**src/rtl/mux_rr_nto1.sv**
```systemverilog
// mux_rr_nto1 -- N-to-1 registered multiplexer with valid/ready on every port.
//
// One of N input channels is selected and copied into a single output
// register. The register separates the selection logic from downstream timing.
//   MODE=0 : the channel is chosen by `sel`. Values of `sel` >= N select nothing.
//   MODE=1 : round-robin arbitration. The search starts at the channel after
//            the one that last transferred. `sel` is ignored.
//
// Handshake: a beat moves across a port on a rising edge when valid and ready
// are both high on that port. Valid must not wait for ready. Once valid is
// raised, data must stay stable until the transfer happens.
//
// Ports:
//   clk        rising-edge clock
//   rst_n      asynchronous active-low reset
//   in_data    N*WIDTH, channel i at [i*WIDTH +: WIDTH]
//   in_valid   N, per-channel valid
//   in_ready   N, per-channel ready (one-hot or zero)
//   sel        SEL_W, channel select (MODE=0 only)
//   out_data   WIDTH, registered selected data
//   out_src    SEL_W, index of the channel that produced out_data
//   out_valid  output register holds a beat
//   out_ready  downstream accepts the beat
module mux_rr_nto1 #(
  parameter int WIDTH = 5,
  parameter int N     = 4,
  parameter int MODE  = 0,
  localparam int SEL_W = (N > 1) ? $clog2(N) : 1
) (
  input  logic                 clk,
  input  logic                 rst_n,
  input  logic [N*WIDTH-1:0]   in_data,
  input  logic [N-1:0]         in_valid,
  output logic [N-1:0]         in_ready,
  input  logic [SEL_W-1:0]     sel,
  output logic [WIDTH-1:0]     out_data,
  output logic [SEL_W-1:0]     out_src,
  output logic                 out_valid,
  input  logic                 out_ready
);

  logic [WIDTH-1:0] out_data_q, out_data_d;
  logic [SEL_W-1:0] out_src_q, out_src_d;
  logic             out_valid_q, out_valid_d;
  logic [SEL_W-1:0] ptr_q, ptr_d;   // next channel to get priority (MODE=1)

  logic             load_en;
  logic             gnt_vld;
  logic [SEL_W-1:0] gnt_idx;
  logic [WIDTH-1:0] gnt_data;
  logic             xfer;

  // The register can take a new beat when it is empty or is being drained.
  assign load_en = !out_valid_q || out_ready;

  // Grant selection.
  always_comb begin
    gnt_vld = 1'b0;
    gnt_idx = '0;
    if (MODE == 0) begin
      for (int i = 0; i < N; i++) begin
        if (sel == SEL_W'(i) && in_valid[i]) begin
          gnt_vld = 1'b1;
          gnt_idx = SEL_W'(i);
        end
      end
    end else begin
      // For each possible pointer value, scan the offsets from the farthest to
      // the nearest. The last match is the nearest valid channel at or after
      // the pointer, so that channel wins.
      for (int p = 0; p < N; p++) begin
        if (ptr_q == SEL_W'(p)) begin
          for (int k = N - 1; k >= 0; k--) begin
            if (in_valid[(p + k) % N]) begin
              gnt_vld = 1'b1;
              gnt_idx = SEL_W'((p + k) % N);
            end
          end
        end
      end
    end
  end

  // Data of the granted channel.
  always_comb begin
    gnt_data = '0;
    for (int i = 0; i < N; i++) begin
      if (gnt_idx == SEL_W'(i)) gnt_data = in_data[i*WIDTH +: WIDTH];
    end
  end

  // All ready bits are held low while reset is asserted.
  assign xfer = rst_n && load_en && gnt_vld;

  always_comb begin
    in_ready = '0;
    for (int i = 0; i < N; i++) begin
      in_ready[i] = xfer && (gnt_idx == SEL_W'(i));
    end
  end

  // Next state of the output register and the pointer.
  always_comb begin
    out_data_d  = out_data_q;
    out_src_d   = out_src_q;
    out_valid_d = out_valid_q;
    ptr_d       = ptr_q;
    if (load_en) begin
      out_valid_d = xfer;
      if (xfer) begin
        out_data_d = gnt_data;
        out_src_d  = gnt_idx;
      end
    end
    // The pointer moves only on a transfer. Backpressure never changes priority.
    if (MODE != 0 && xfer) begin
      ptr_d = (gnt_idx == SEL_W'(N - 1)) ? '0 : gnt_idx + SEL_W'(1);
    end
  end

  always_ff @(posedge clk or negedge rst_n) begin
    if (!rst_n) begin
      out_data_q  <= '0;
      out_src_q   <= '0;
      out_valid_q <= 1'b0;
      ptr_q       <= '0;
    end else begin
      out_data_q  <= out_data_d;
      out_src_q   <= out_src_d;
      out_valid_q <= out_valid_d;
      ptr_q       <= ptr_d;
    end
  end

  assign out_data  = out_data_q;
  assign out_src   = out_src_q;
  assign out_valid = out_valid_q;

endmodule

```
**config.mk**
```make
export PLATFORM = asap7
export DESIGN_NAME = mux_rr_nto1
export DESIGN_NICKNAME = d
export VERILOG_FILES = /design/src/rtl/mux_rr_nto1.sv
export SDC_FILE = /design/constraint.sdc
export NUM_CORES = 1
export LEC_CHECK = 0
export ABC_AREA = 1
export BUFFER_PORTS_ARGS = -buffer_cell BUFx2_ASAP7_75t_R
export CAP_MARGIN = 20
export CORE_MARGIN = 1.5
export CORE_UTILIZATION = 49
export CORNER = TC
export DETAILED_ROUTE_END_ITERATION = 16
export PLACE_DENSITY = 0.85
export REMOVE_ABC_BUFFERS = 1
export SKIP_CTS_REPAIR_TIMING = 1
export SYNTH_ARGS = -nofsm -noshare
export SYNTH_HDL_FRONTEND = slang
export SYNTH_SLANG_ARGS = --single-unit
```
**constraint.sdc**
```tcl
# times in ps, capacitances in fF
create_clock -name clk -period 290 [get_ports clk]
set_clock_uncertainty 20 [all_clocks]
set_input_delay 14.5 -clock clk [delete_from_list [all_inputs] [get_ports clk]]
set_output_delay 14.5 -clock clk [all_outputs]
set_load 1 [all_outputs]
```
# Word-level counts from Yosys, hierarchy flattened
# Cells that the tools add are included.
word_totals:
  ff_bits: 8
  inputBits: 29
  word_cells: 35
  out_inout_bits: 12
classes:
  n_reduce_logical: 15
  mux: 11
  n_eq_ne: 6
op_table:
  columns: ["operator", "n"]
  rows:
  - ["two-way mux 5 bit", 4]
  - ["logical AND 1 bit", 10]
  - ["equality test 2 bit, second input constant", 4]
  - ["two-way mux 1 bit", 5]
  - ["equality test 2 x 1 -> 1 bit, second input constant", 2]
  - ["logical NOT 2 bit", 2]
  - ["two-way mux 2 bit", 2]
  - ["AND reduction 2 bit", 1]
  - ["logical NOT 1 bit", 1]
  - ["logical OR 1 bit", 1]

# Longest topological paths before layout
# Gate-level depths: netlist of the first run.
logic_depth:
  ltp_word: 10
  depth_mapped: 7
  mapped_depth_nobuf: 6

# Worst setup path before layout of the first run
# No wires, ideal clock.
synth_path:
  path_kind: "input port to flip-flop"
  start: "input sel[1]"
  end: "register out_valid_q, in the netlist out_valid"
  required_time_ps: 241.4
  path_slack_ps: 62.2
  path_stages: 7
  setup_time_ps: 28.6
  arrival_time_ps: 179.2
  cell_sequence: "BUFx6f -> INVx6 -> AOI21x1 -> NOR2x1 -> AO21x1 -> BUFx6f -> OAI21x1"
synth_between:
  elab_chain_cells: 7
  word_cells_on_any_way: 13
synth_rtl:
  columns: ["element", "line", "source"]
  rows:
  - ["start, declared", "35", "input logic [SEL_W-1:0] sel,"]
  - ["logical NOT 2 bit", "62", "if (sel == SEL_W'(i) && in_valid[i]) begin"]
  - ["logical AND 1 bit", "62", null]
  - ["two-way mux 1 bit (3 in a row)", "62", null]
  - ["two-way mux 1 bit (*)", "62", null]
  - ["logical AND 1 bit (*)", "93", "assign xfer = rst_n && load_en && gnt_vld;"]
  - ["end signal, assigned", "130", "out_valid_q <= out_valid_d;"]
  - ["end, declared", "44", "logic out_valid_q, out_valid_d;"]
# Mark *: on every way between the ends. The rest lies on a longest branch, timed or not.
# A chain may end at the register's enable or synchronous reset.

# Worst setup path after layout of the first run
layout_path:
  start: "register out_valid_q, in the netlist out_valid"
  end: "output in_ready[0]"
layout_between:
  elab_chain_cells: 5
layout_rtl:
  columns: ["element", "line", "source"]
  rows:
  - ["logical NOT 1 bit", "54", "assign load_en = !out_valid_q || out_ready;"]
  - ["logical OR 1 bit", "54", null]
  - ["logical AND 1 bit (2 in a row)", "93", null]
  - ["logical AND 1 bit", "98", "in_ready[i] = xfer && (gnt_idx == SEL_W'(i));"]
  - ["end, declared", "34", "output logic [N-1:0] in_ready,"]
# Every way passes these cells.

==> summary.txt, run 1 <==
first-pass GRT wire length = 436 um
Synth area leader = DFFASRHQNx1
fin crit share = 94.22%
final setup TNS = 0 ps
vias = 979
dominant synthesized flop cell = DFFASRHQNx1
status = finished with violations
max-slew violations = 0
top cells by count, synth = 27 x INVx1, 16 x NOR2x1, 15 x NOR3x1, 14 x OAI21x1, 13 x NAND2x1
switching share of total power = 39.42%
Clock Tree Buf Depth = 2
Total Nets Final = 194
WP data arrival = 239 ps
GR Util All Layers = 5.062%
Min Clock Period, post-route = 273.2 ps
final setup margin = 16.76 ps
R2R Path Start = out_valid$_DFFE_PN0P_
Num CTS Buffers = 3
Starting Density = 51.37%
Non-Filler Instances = 199
final setup vio count = 0
largest net degree at the start of global routing = 10
# IOs = 41
critical path type = flop to primary output
initial drt markers = 12
register bit total from synthesis = 8
DRC errors left = 0
DP HPWL = 251.2 um
Worst Hold Class = input pin to flop
Skew-Pair Late Insertion Delay = 36 ps
min-delay src = in_data[8]
Slew HR = 76.87%
Vert. Die Dim = 8.058 um
die area = 64.93 sq um
Via-to-Cell Ratio = 4.920
Final Hold Fails = 1
Clk pwr share = 16.7%
sequential fraction of the synthesis area = 24.19%
critical path peak fanout = 8
most frequent cell after synthesis = INVx1
placed cells = 191
Synth top area share = 24.19%
failing checks = negative hold slack
Post-Syn Area = 12.54 sq um
clock slew at reported path FFs = 14 ps
Psw = 48.06 uW
total gr overflow = 0
router iterations before antenna repair = 2
FILL cells = 129
Post-synth ARST share = 100.0%
pwr dens = 7050 mW/mm^2
# diodes = 0
Fmax = 3660 MHz
Area contributors post-synth = DFFASRHQNx1 24%, NOR3x1 19%, OAI21x1 13%, NOR2x1 11%, INVx1 9.4%
YS warnings = 1
Final Wtd Congestion = 0.4973
Internal = 73.84 uW
worst slew pin tran = 74.00 ps
Area Growth Syn to Fin = 37.90%
RSZ-0062 raised after global routing = false
Die X = 8.058 um
average cell area after synthesis = 0.1161 sq um
Mapped Cells = 108
Final ANT Viol Nets = 0
num rows = 18
worst hold path cell count = 5
H-Tree Depth = 1
hold_ws = -0.2787 ps
Routed WL per cell = 1.307 um
Cell variety after synth = 18
CTS tree = done
Num Clock Sinks = 8
Flop pwr share = 33.9%
IO Port Bufs = 40
power share of the combinational group = 49.4%
Root Buffer = BUFx2
CP required = 256 ps
vias in the first global route = 981
Critical Path Start Type = flop
Detailed Route WL = 260 um
Max VDD drop = 0.003620 V
R2R cell count = 3
Lkg Pwr = 0.01121 uW
Max Cap Viol = 0
Crit. End Element = primary output
dpl ws = 41.98 ps
core area = 24.41 sq um
share of cells above drive strength 1 = 34.97%
Worst setup startpoint = out_valid$_DFFE_PN0P_
==> metal layers <==
| layer | GRT usage (%) | wire length [um] | share of wire, % |
|---|---|---|---|
| M5 | 2.647 | 15 | 5.8 |
| M3 | 10.64 | 128 | 49 |
| M2 | 8.645 | 85 | 33 |
| M6 | 0 | 0 | 0 |
| M7 | 0 | 0 | 0 |
| M4 | 2.790 | 31 | 12 |
==> registers in the layout, indices dropped and copies added (netlist names) <==
register and count:
out_src 2, out_data 5, out_valid 1
==> final cells by class <==
type                            instances  area [sq um]  share of cell area [%]
Multi-Input combinational cell         68         7.800                   45.11
Inverter                               28         1.298                   7.504
Timing Repair Buffer                   48         3.543                   20.49
Sequential cell                         8         3.033                   17.54
Tie cell                                8        0.3499                   2.024
Tap cell                               36         1.050                   6.071
Clock buffer                            3        0.2187                   1.265
==> power groups by stage <==
stage,clock (uW),combinational [uW],sequential [uW]
floorplan,0,36.8,41.5
global placement,0,58.6,41.8
detailed placement,0,59.7,42.0
CTS,20.5,59.8,41.4
global route,21.7,64.0,41.8
finish,20.3,60.2,41.3
==> critical path: stages (launching register included) <==
cell	delay, ps
DFFASRHQNx1	72
OAI21x1	47
NOR2x1	35
AND2x2	28
BUFx2	19
==> kinds of logic after synthesis <==
group                  count (synthesis)  share of synthesized area, %
and+or+nand+nor                       50                         46.16
DFF                                    8                         24.19
buffers and inverters                 31                         13.26
AOI/OAI and AO/OA                     18                         16.05
other                                  1                        0.3488
==> metrics by stage <==
| step | area, sq um | util (%) | total power, uW |
|---|---|---|---|
| 5_1_grt | 17.29 | 70.85 | 127.4 |
| 4_1_cts | 16.93 | 69.35 | 121.7 |
| 3_5_place_dp | 16.71 | 68.46 | 101.7 |
| 6_report | 17.29 | 70.85 | 121.9 |
| 2_1_floorplan | 12.48 | - | 78.36 |
| 3_3_place_gp | 16.71 | 68.46 | 100.3 |
==> cells in the final DEF, fill, tap and decap left out, drive strengths merged <==
cell	n
OR2	1
AO21	3
INV	28
BUF	51
AND2	1
DFFASRHQN	8
TIEHI	8
NOR3	16
NOR2	17
AND3	1
AOI21	1
NAND2	14
OAI21	14
==> path summary, 6_finish.rpt <==
kind	end	slack, ps
hold reg to reg	out_src[0]$_DFFE_PN0P_	37
min in group asynchronous	out_data[2]$_DFFE_PN0P_	4
setup / recovery	in_ready[0]	17
hold / removal	out_data[3]$_DFFE_PN0P_	-0.3
setup reg to reg	out_data[2]$_DFFE_PN0P_	64
max in group asynchronous	out_src[0]$_DFFE_PN0P_	230
No activity file was read; power rests on OpenSTA's default activity.
==> run 2: changes to the inputs <==
--- a/config.mk
+++ b/config.mk
@@ -12,7 +12,7 @@
 export CORE_UTILIZATION = 49
 export CORNER = TC
 export DETAILED_ROUTE_END_ITERATION = 16
-export PLACE_DENSITY = 0.85
+export PLACE_DENSITY = 0.81
 export REMOVE_ABC_BUFFERS = 1
 export SKIP_CTS_REPAIR_TIMING = 1
 export SYNTH_ARGS = -nofsm -noshare
==> run 2 against run 1 <==
  * The flow still finishes with violations (negative hold slack)
  * Via count fell by 0.92%
  * Die area unchanged
  * First-iteration DRC count decreased by 92%
  * Final cell count did not move
  * Count of clock-buffer cells in the layout is the same
  * Fmax grew 4.4%
  * Register-to-register slack improved by 21 ps
  * Setup slack gained 12 ps
  * Highest routed layer unchanged
==> summary.txt, run 2 (synthesized netlist as in run 1, its figures left out) <==
failing checks = negative hold slack (unchanged)
Critical Path Start Type = input pin (was flop)
H-Tree Depth = 1 (unchanged)
Area Growth Syn to Fin = 37.90% (unchanged)
max reg flops = 5 (unchanged)
final total power = 122.3 uW (was 121.9 uW)
r2r setup slk = 86 ps (was 64 ps)
Via-to-Cell Ratio = 4.874 (was 4.920)
Max Cap Viol = 0 (unchanged)
largest net degree at the start of global routing = 11 (was 10)
final setup TNS = 0 ps (unchanged)
worst slew pin tran = 73.17 ps (was 74.00 ps)
GR Util All Layers = 5.285% (was 5.062%)
CP bufs+invs = 3 (was 1)
FILL cells = 152 (was 129)
placed cells = 191 (unchanged)
share of cells above drive strength 1 = 34.97% (unchanged)
Num Clock Sinks = 8 (unchanged)
delay-heaviest family, CP = simple AND/OR/NAND/NOR gates (was flip-flops)
Final Wtd Congestion = 0.4883 (was 0.4973)
final setup vio count = 0 (unchanged)
min-delay src = in_data[11] (was in_data[8])
Clock Tree Buf Depth = 2 (unchanged)
Min Clock Period, post-route = 261.7 ps (was 273.2 ps)
initial drt markers = 1 (was 12)
status = finished with violations (unchanged)
max-slew violations = 0 (unchanged)
Worst Hold Class = input pin to flop (unchanged)
WP depth = 7 (was 4)
Starting Density = 51.37% (unchanged)
Max VDD drop = 0.003981 V (was 0.003620 V)
core area = 24.41 sq um (unchanged)
CTS tree = done (unchanged)
Crit. End Element = primary output (unchanged)
DP HPWL = 252.9 um (was 251.2 um)
Final Hold Fails = 2 (was 1)
Root Buffer = BUFx2 (unchanged)
router iterations before antenna repair = 2 (unchanged)
fin crit share = 90.25% (was 94.22%)
first-pass GRT wire length = 458 um (was 436 um)
DRC errors left = 0 (unchanged)
critical path type = input pin to primary output (was flop to primary output)
CP max-delay cell = AOI21x1 (was DFFASRHQNx1)
CP cell instances = BUFx2 > INVx6 > AOI21x1 > NOR3x2 > NOR2x1 > AND2x2 > BUFx2 (was OAI21x1 > NOR2x1 > AND2x2 > BUFx2)
Non-Filler Instances = 199 (unchanged)
Lkg Pwr = 0.01121 uW (unchanged)
vias = 970 (was 979)
CP required = 256 ps (about the same)
Detailed Route WL = 277 um (was 260 um)
Final ANT Viol Nets = 0 (unchanged)
num rows = 18 (unchanged)
Num CTS Buffers = 3 (unchanged)
Slew HR = 77.13% (was 76.87%)
IO Port Bufs = 40 (unchanged)
critical path peak fanout = 8 (unchanged)
WP data arrival = 227 ps (was 239 ps)
Worst setup startpoint = sel[1] (was out_valid$_DFFE_PN0P_)
pwr dens = 7072 mW/mm^2 (was 7050 mW/mm^2)
RSZ-0062 raised after global routing = false (unchanged)
Skew-Pair Late Insertion Delay = 37 ps (was 36 ps)
Routed WL per cell = 1.392 um (was 1.307 um)
die area = 64.93 sq um (unchanged)
most frequent cells in the layout = 48 x BUFx2, 27 x INVx1, 16 x NOR2x1 (unchanged)
CP peak stage delay = 43 ps (was 72 ps)
Vert. Die Dim = 8.058 um (unchanged)
Fmax = 3821 MHz (was 3660 MHz)
worst flop-to-flop path endpoint = out_src[0]$_DFFE_PN0P_ (was out_data[2]$_DFFE_PN0P_)
R2R cell count = 4 (was 3)
vias in the first global route = 1,056 (was 981)
R2R Path Start = out_valid$_DFFE_PN0P_ (unchanged)
# IOs = 41 (unchanged)
most common cell after layout, fill and taps aside = BUFx2 (unchanged)
Hold EP = out_data[1]$_DFFE_PN0P_ (was out_data[3]$_DFFE_PN0P_)
Total Nets Final = 194 (unchanged)
total gr overflow = 0 (unchanged)
worst hold path cell count = 5 (unchanged)
# diodes = 0 (unchanged)
Die X = 8.058 um (unchanged)
CP dominant cell by count = BUFx2
hold_ws = -0.4222 ps (was -0.2787 ps)
clock slew at reported path FFs = 15 ps (was 14 ps)
==> run 2: cell counts in the layout (fill, tap and decap cells not counted) <==
No cell type changed its count.
==> run 2: through the flow <==
step / setup slack [ps] / hold slack (ps) / utilization, % / area [sq um]
6_report: 28.26 / -0.4222 / 70.85 / 17.29
5_1_grt: 21.63 / 1.045 / 70.85 / 17.29
4_1_cts: 28.32 / -44.92 / 69.35 / 16.93
3_5_place_dp: 29.33 / -4.122 / 68.46 / 16.71
3_3_place_gp: 34.21 / -4.403 / 68.46 / 16.71
2_1_floorplan: 57.29 / -26.66 / - / 12.48
==> run 2: worst register-to-register path: cells and delay by family, from the launching register on <==
family / cells / stage delay [ps]
DFF: 1 / 69
buffers and inverters: 1 / 35
AOI/OAI and AO/OA: 3 / 63
==> run 2: layout make-up <==
class / instances / area, sq um / area share [%]
Sequential cell: 8 / 3.033 / 17.54
Tie cell: 8 / 0.3499 / 2.024
Inverter: 28 / 1.298 / 7.504
Multi-Input combinational cell: 68 / 7.800 / 45.11
Timing Repair Buffer: 48 / 3.543 / 20.49
Clock buffer: 3 / 0.2187 / 1.265
Tap cell: 36 / 1.050 / 6.071
==> run 2: layer usage <==
| layer | global-route usage [%] | wire, um |
|---|---|---|
| M7 | 0 | 0 |
| M6 | 0 | 0 |
| M5 | 2.710 | 18 |
| M4 | 2.294 | 23 |
| M3 | 11.67 | 146 |
| M2 | 8.956 | 88 |
==> run 2: how the worst max path moves through the flow <==
stage | endpoint | slack (ps)
after floorplan | out_data[0]$_DFFE_PN0P_ | 57
after global placement | out_data[0]$_DFFE_PN0P_ | 34
after detailed placement | in_ready[0] | 29
after CTS | in_ready[0] | 28
after global routing | in_ready[0] | 22
final | in_ready[0] | 28
==> run 2: report_power, final <==
part	internal (uW)	switching [uW]	total (uW)	leakage [uW]
clock network	10.6	10.2	20.7	0.000205
registers	37.7	3.75	41.4	0.00135
logic	25.6	34.5	60.1	0.00965
total	73.8	48.4	122	0.0112
==> run 3: changes to the inputs <==
--- a/config.mk
+++ b/config.mk
@@ -8,11 +8,13 @@
 export ABC_AREA = 1
 export BUFFER_PORTS_ARGS = -buffer_cell BUFx2_ASAP7_75t_R
 export CAP_MARGIN = 20
+export CELL_PAD_IN_SITES_DETAIL_PLACEMENT = 1
+export CELL_PAD_IN_SITES_GLOBAL_PLACEMENT = 1
 export CORE_MARGIN = 1.5
-export CORE_UTILIZATION = 49
+export CORE_UTILIZATION = 36
 export CORNER = TC
 export DETAILED_ROUTE_END_ITERATION = 16
-export PLACE_DENSITY = 0.81
+export PLACE_DENSITY_LB_ADDON = 0.1
 export REMOVE_ABC_BUFFERS = 1
 export SKIP_CTS_REPAIR_TIMING = 1
 export SYNTH_ARGS = -nofsm -noshare
==> run 3 against run 2 <==
  * The run now ends clean
  * Register-to-register slack lost 18 ps
  * Global-route usage down 0.75 points
  * Via count is 1.2% higher
  * Clock power is essentially flat
  * Fmax down 3.9%
  * Final area is 1.5% higher
  * Die area is 22% higher
  * Combinational power is essentially flat
  * Critical endpoint unchanged
  * Largest cell class unchanged
  * Highest routed layer unchanged
==> summary.txt, run 3 (synthesized netlist as in run 1, its figures left out) <==
CTS tree = done (unchanged)
max-slew violations = 0 (unchanged)
Area Growth Syn to Fin = 40.00% (was 37.90%)
Total Nets Final = 195 (was 194)
FILL cells = 283 (was 152)
Max VDD drop = 0.003840 V (was 0.003981 V)
GR Util All Layers = 4.537% (was 5.285%)
Num CTS Buffers = 3 (unchanged)
Min Clock Period, post-route = 272.5 ps (was 261.7 ps)
# diodes = 0 (unchanged)
Flop pwr share = 33.9% (about the same)
Max Cap Viol = 0 (unchanged)
vias = 982 (was 970)
# IOs = 41 (unchanged)
status = finished clean (was finished with violations)
router iterations before antenna repair = 3 (was 2)
vias in the first global route = 1,088 (was 1,056)
switching share of total power = 39.06% (was 39.61%)
final setup margin = 17.54 ps (was 28.26 ps)
Num Clock Sinks = 8 (unchanged)
H-Tree Depth = 1 (unchanged)
Lkg Pwr = 0.01132 uW (was 0.01121 uW)
Vert. Die Dim = 8.901 um (was 8.058 um)
Final ANT Viol Nets = 0 (unchanged)
initial drt markers = 10 (was 1)
Root Buffer = BUFx2 (unchanged)
Detailed Route WL = 270 um (was 277 um)
pwr dens = 6948 mW/mm^2 (was 7072 mW/mm^2)
Final Hold Fails = 0 (was 2)
fin util = 52.60% (was 70.85%)
IO Port Bufs = 40 (unchanged)
Worst Hold Class = input pin to flop (unchanged)
max reg flops = 5 (unchanged)
hold_ws = 0.07817 ps (was -0.4222 ps)
first-pass GRT wire length = 457 um (was 458 um)
placed cells = 198 (was 191)
Final Wtd Congestion = 0.4804 (was 0.4883)
Critical Path Start Type = flop (was input pin)
die area = 79.23 sq um (was 64.93 sq um)
DRC errors left = 0 (unchanged)
critical path peak fanout = 8 (unchanged)
share of cells above drive strength 1 = 35.37% (was 34.97%)
Internal = 74.31 uW (was 73.84 uW)
total gr overflow = 0 (unchanged)
worst slew pin tran = 72.30 ps (was 73.17 ps)
num rows = 21 (was 18)
Fmax = 3670 MHz (was 3821 MHz)
most frequent cells in the layout = 48 x BUFx2, 27 x INVx1, 16 x NOR2x1 (unchanged)
core area = 33.37 sq um (was 24.41 sq um)
Crit. End Element = primary output (unchanged)
WP data arrival = 238 ps (was 227 ps)
Clk pwr share = 16.7% (was 17.0%)
dpl ws = 31.04 ps (was 29.33 ps)
CP required = 256 ps (about the same)
Via-to-Cell Ratio = 4.767 (was 4.874)
largest net degree at the start of global routing = 10 (was 11)
Routed WL per cell = 1.311 um (was 1.392 um)
power share of the combinational group = 49.4% (was 49.2%)
RSZ-0062 raised after global routing = false (unchanged)
Clock Tree Buf Depth = 2 (unchanged)
Psw = 47.64 uW (was 48.43 uW)
critical path type = flop to primary output (was input pin to primary output)
DP HPWL = 260 um (was 252.9 um)
most common cell after layout, fill and taps aside = BUFx2 (unchanged)
Non-Filler Instances = 206 (was 199)
final setup vio count = 0 (unchanged)
fin crit share = 93.95% (was 90.25%)
Slew HR = 77.41% (was 77.13%)
Die X = 8.901 um (was 8.058 um)
Skew-Pair Late Insertion Delay = 37 ps (about the same)
clock slew at reported path FFs = 14 ps (was 15 ps)
final setup TNS = 0 ps (unchanged)
Starting Density = 37.57% (was 51.37%)
==> run 3: through the flow <==
stage | instance area [sq um] | power, uW
2_1_floorplan | 12.48 | 78.36
3_3_place_gp | 16.97 | 101.4
3_5_place_dp | 16.97 | 102.3
4_1_cts | 17.19 | 122.8
5_1_grt | 17.55 | 128.4
6_report | 17.55 | 122.0
==> run 3: critical path, stage by stage (launching register included) <==
cell	delay, ps
DFFASRHQNx1	72
OAI21x1	46
NOR2x1	34
AND2x2	28
BUFx2	19
==> run 3: power groups by stage <==
stage	combinational [uW]	clock [uW]	sequential [uW]
detailed placement	60.3	0	42.0
finish	60.3	20.4	41.3
CTS	60.4	21.0	41.4
global route	64.4	22.2	41.7
global placement	59.5	0	41.9
floorplan	36.8	0	41.5
==> run 3: path summary, 6_finish.rpt <==
kind	cells past startpoint	end	from	slack (ps)
max	4	in_ready[0]	out_valid$_DFFE_PN0P_	18
max reg2reg	3	out_data[0]$_DFFE_PN0P_	out_valid$_DFFE_PN0P_	67
min reg2reg	1	out_src[0]$_DFFE_PN0P_	out_src[0]$_DFFE_PN0P_	36
max in group asynchronous	4	out_src[0]$_DFFE_PN0P_	rst_n	230
min in group asynchronous	4	out_data[4]$_DFFE_PN0P_	rst_n	4
min	5	out_data[1]$_DFFE_PN0P_	in_data[11]	0.08
==> run 3: layout make-up <==
class | instances | area, sq um | share of cell area [%]
inverter | 28 | 1.298 | 7.392
sequential | 8 | 3.033 | 17.28
clock buffer | 3 | 0.2187 | 1.246
tap | 42 | 1.225 | 6.977
timing repair buffer | 49 | 3.630 | 20.68
tie | 8 | 0.3499 | 1.993
multi-input combinational | 68 | 7.800 | 44.44
==> run 3: per-layer routing <==
layer	track usage, %	wire, um
M2	7.298	79
M4	2.254	32
M5	3.448	25
M3	9.360	133
M6	0	0
M7	0	0
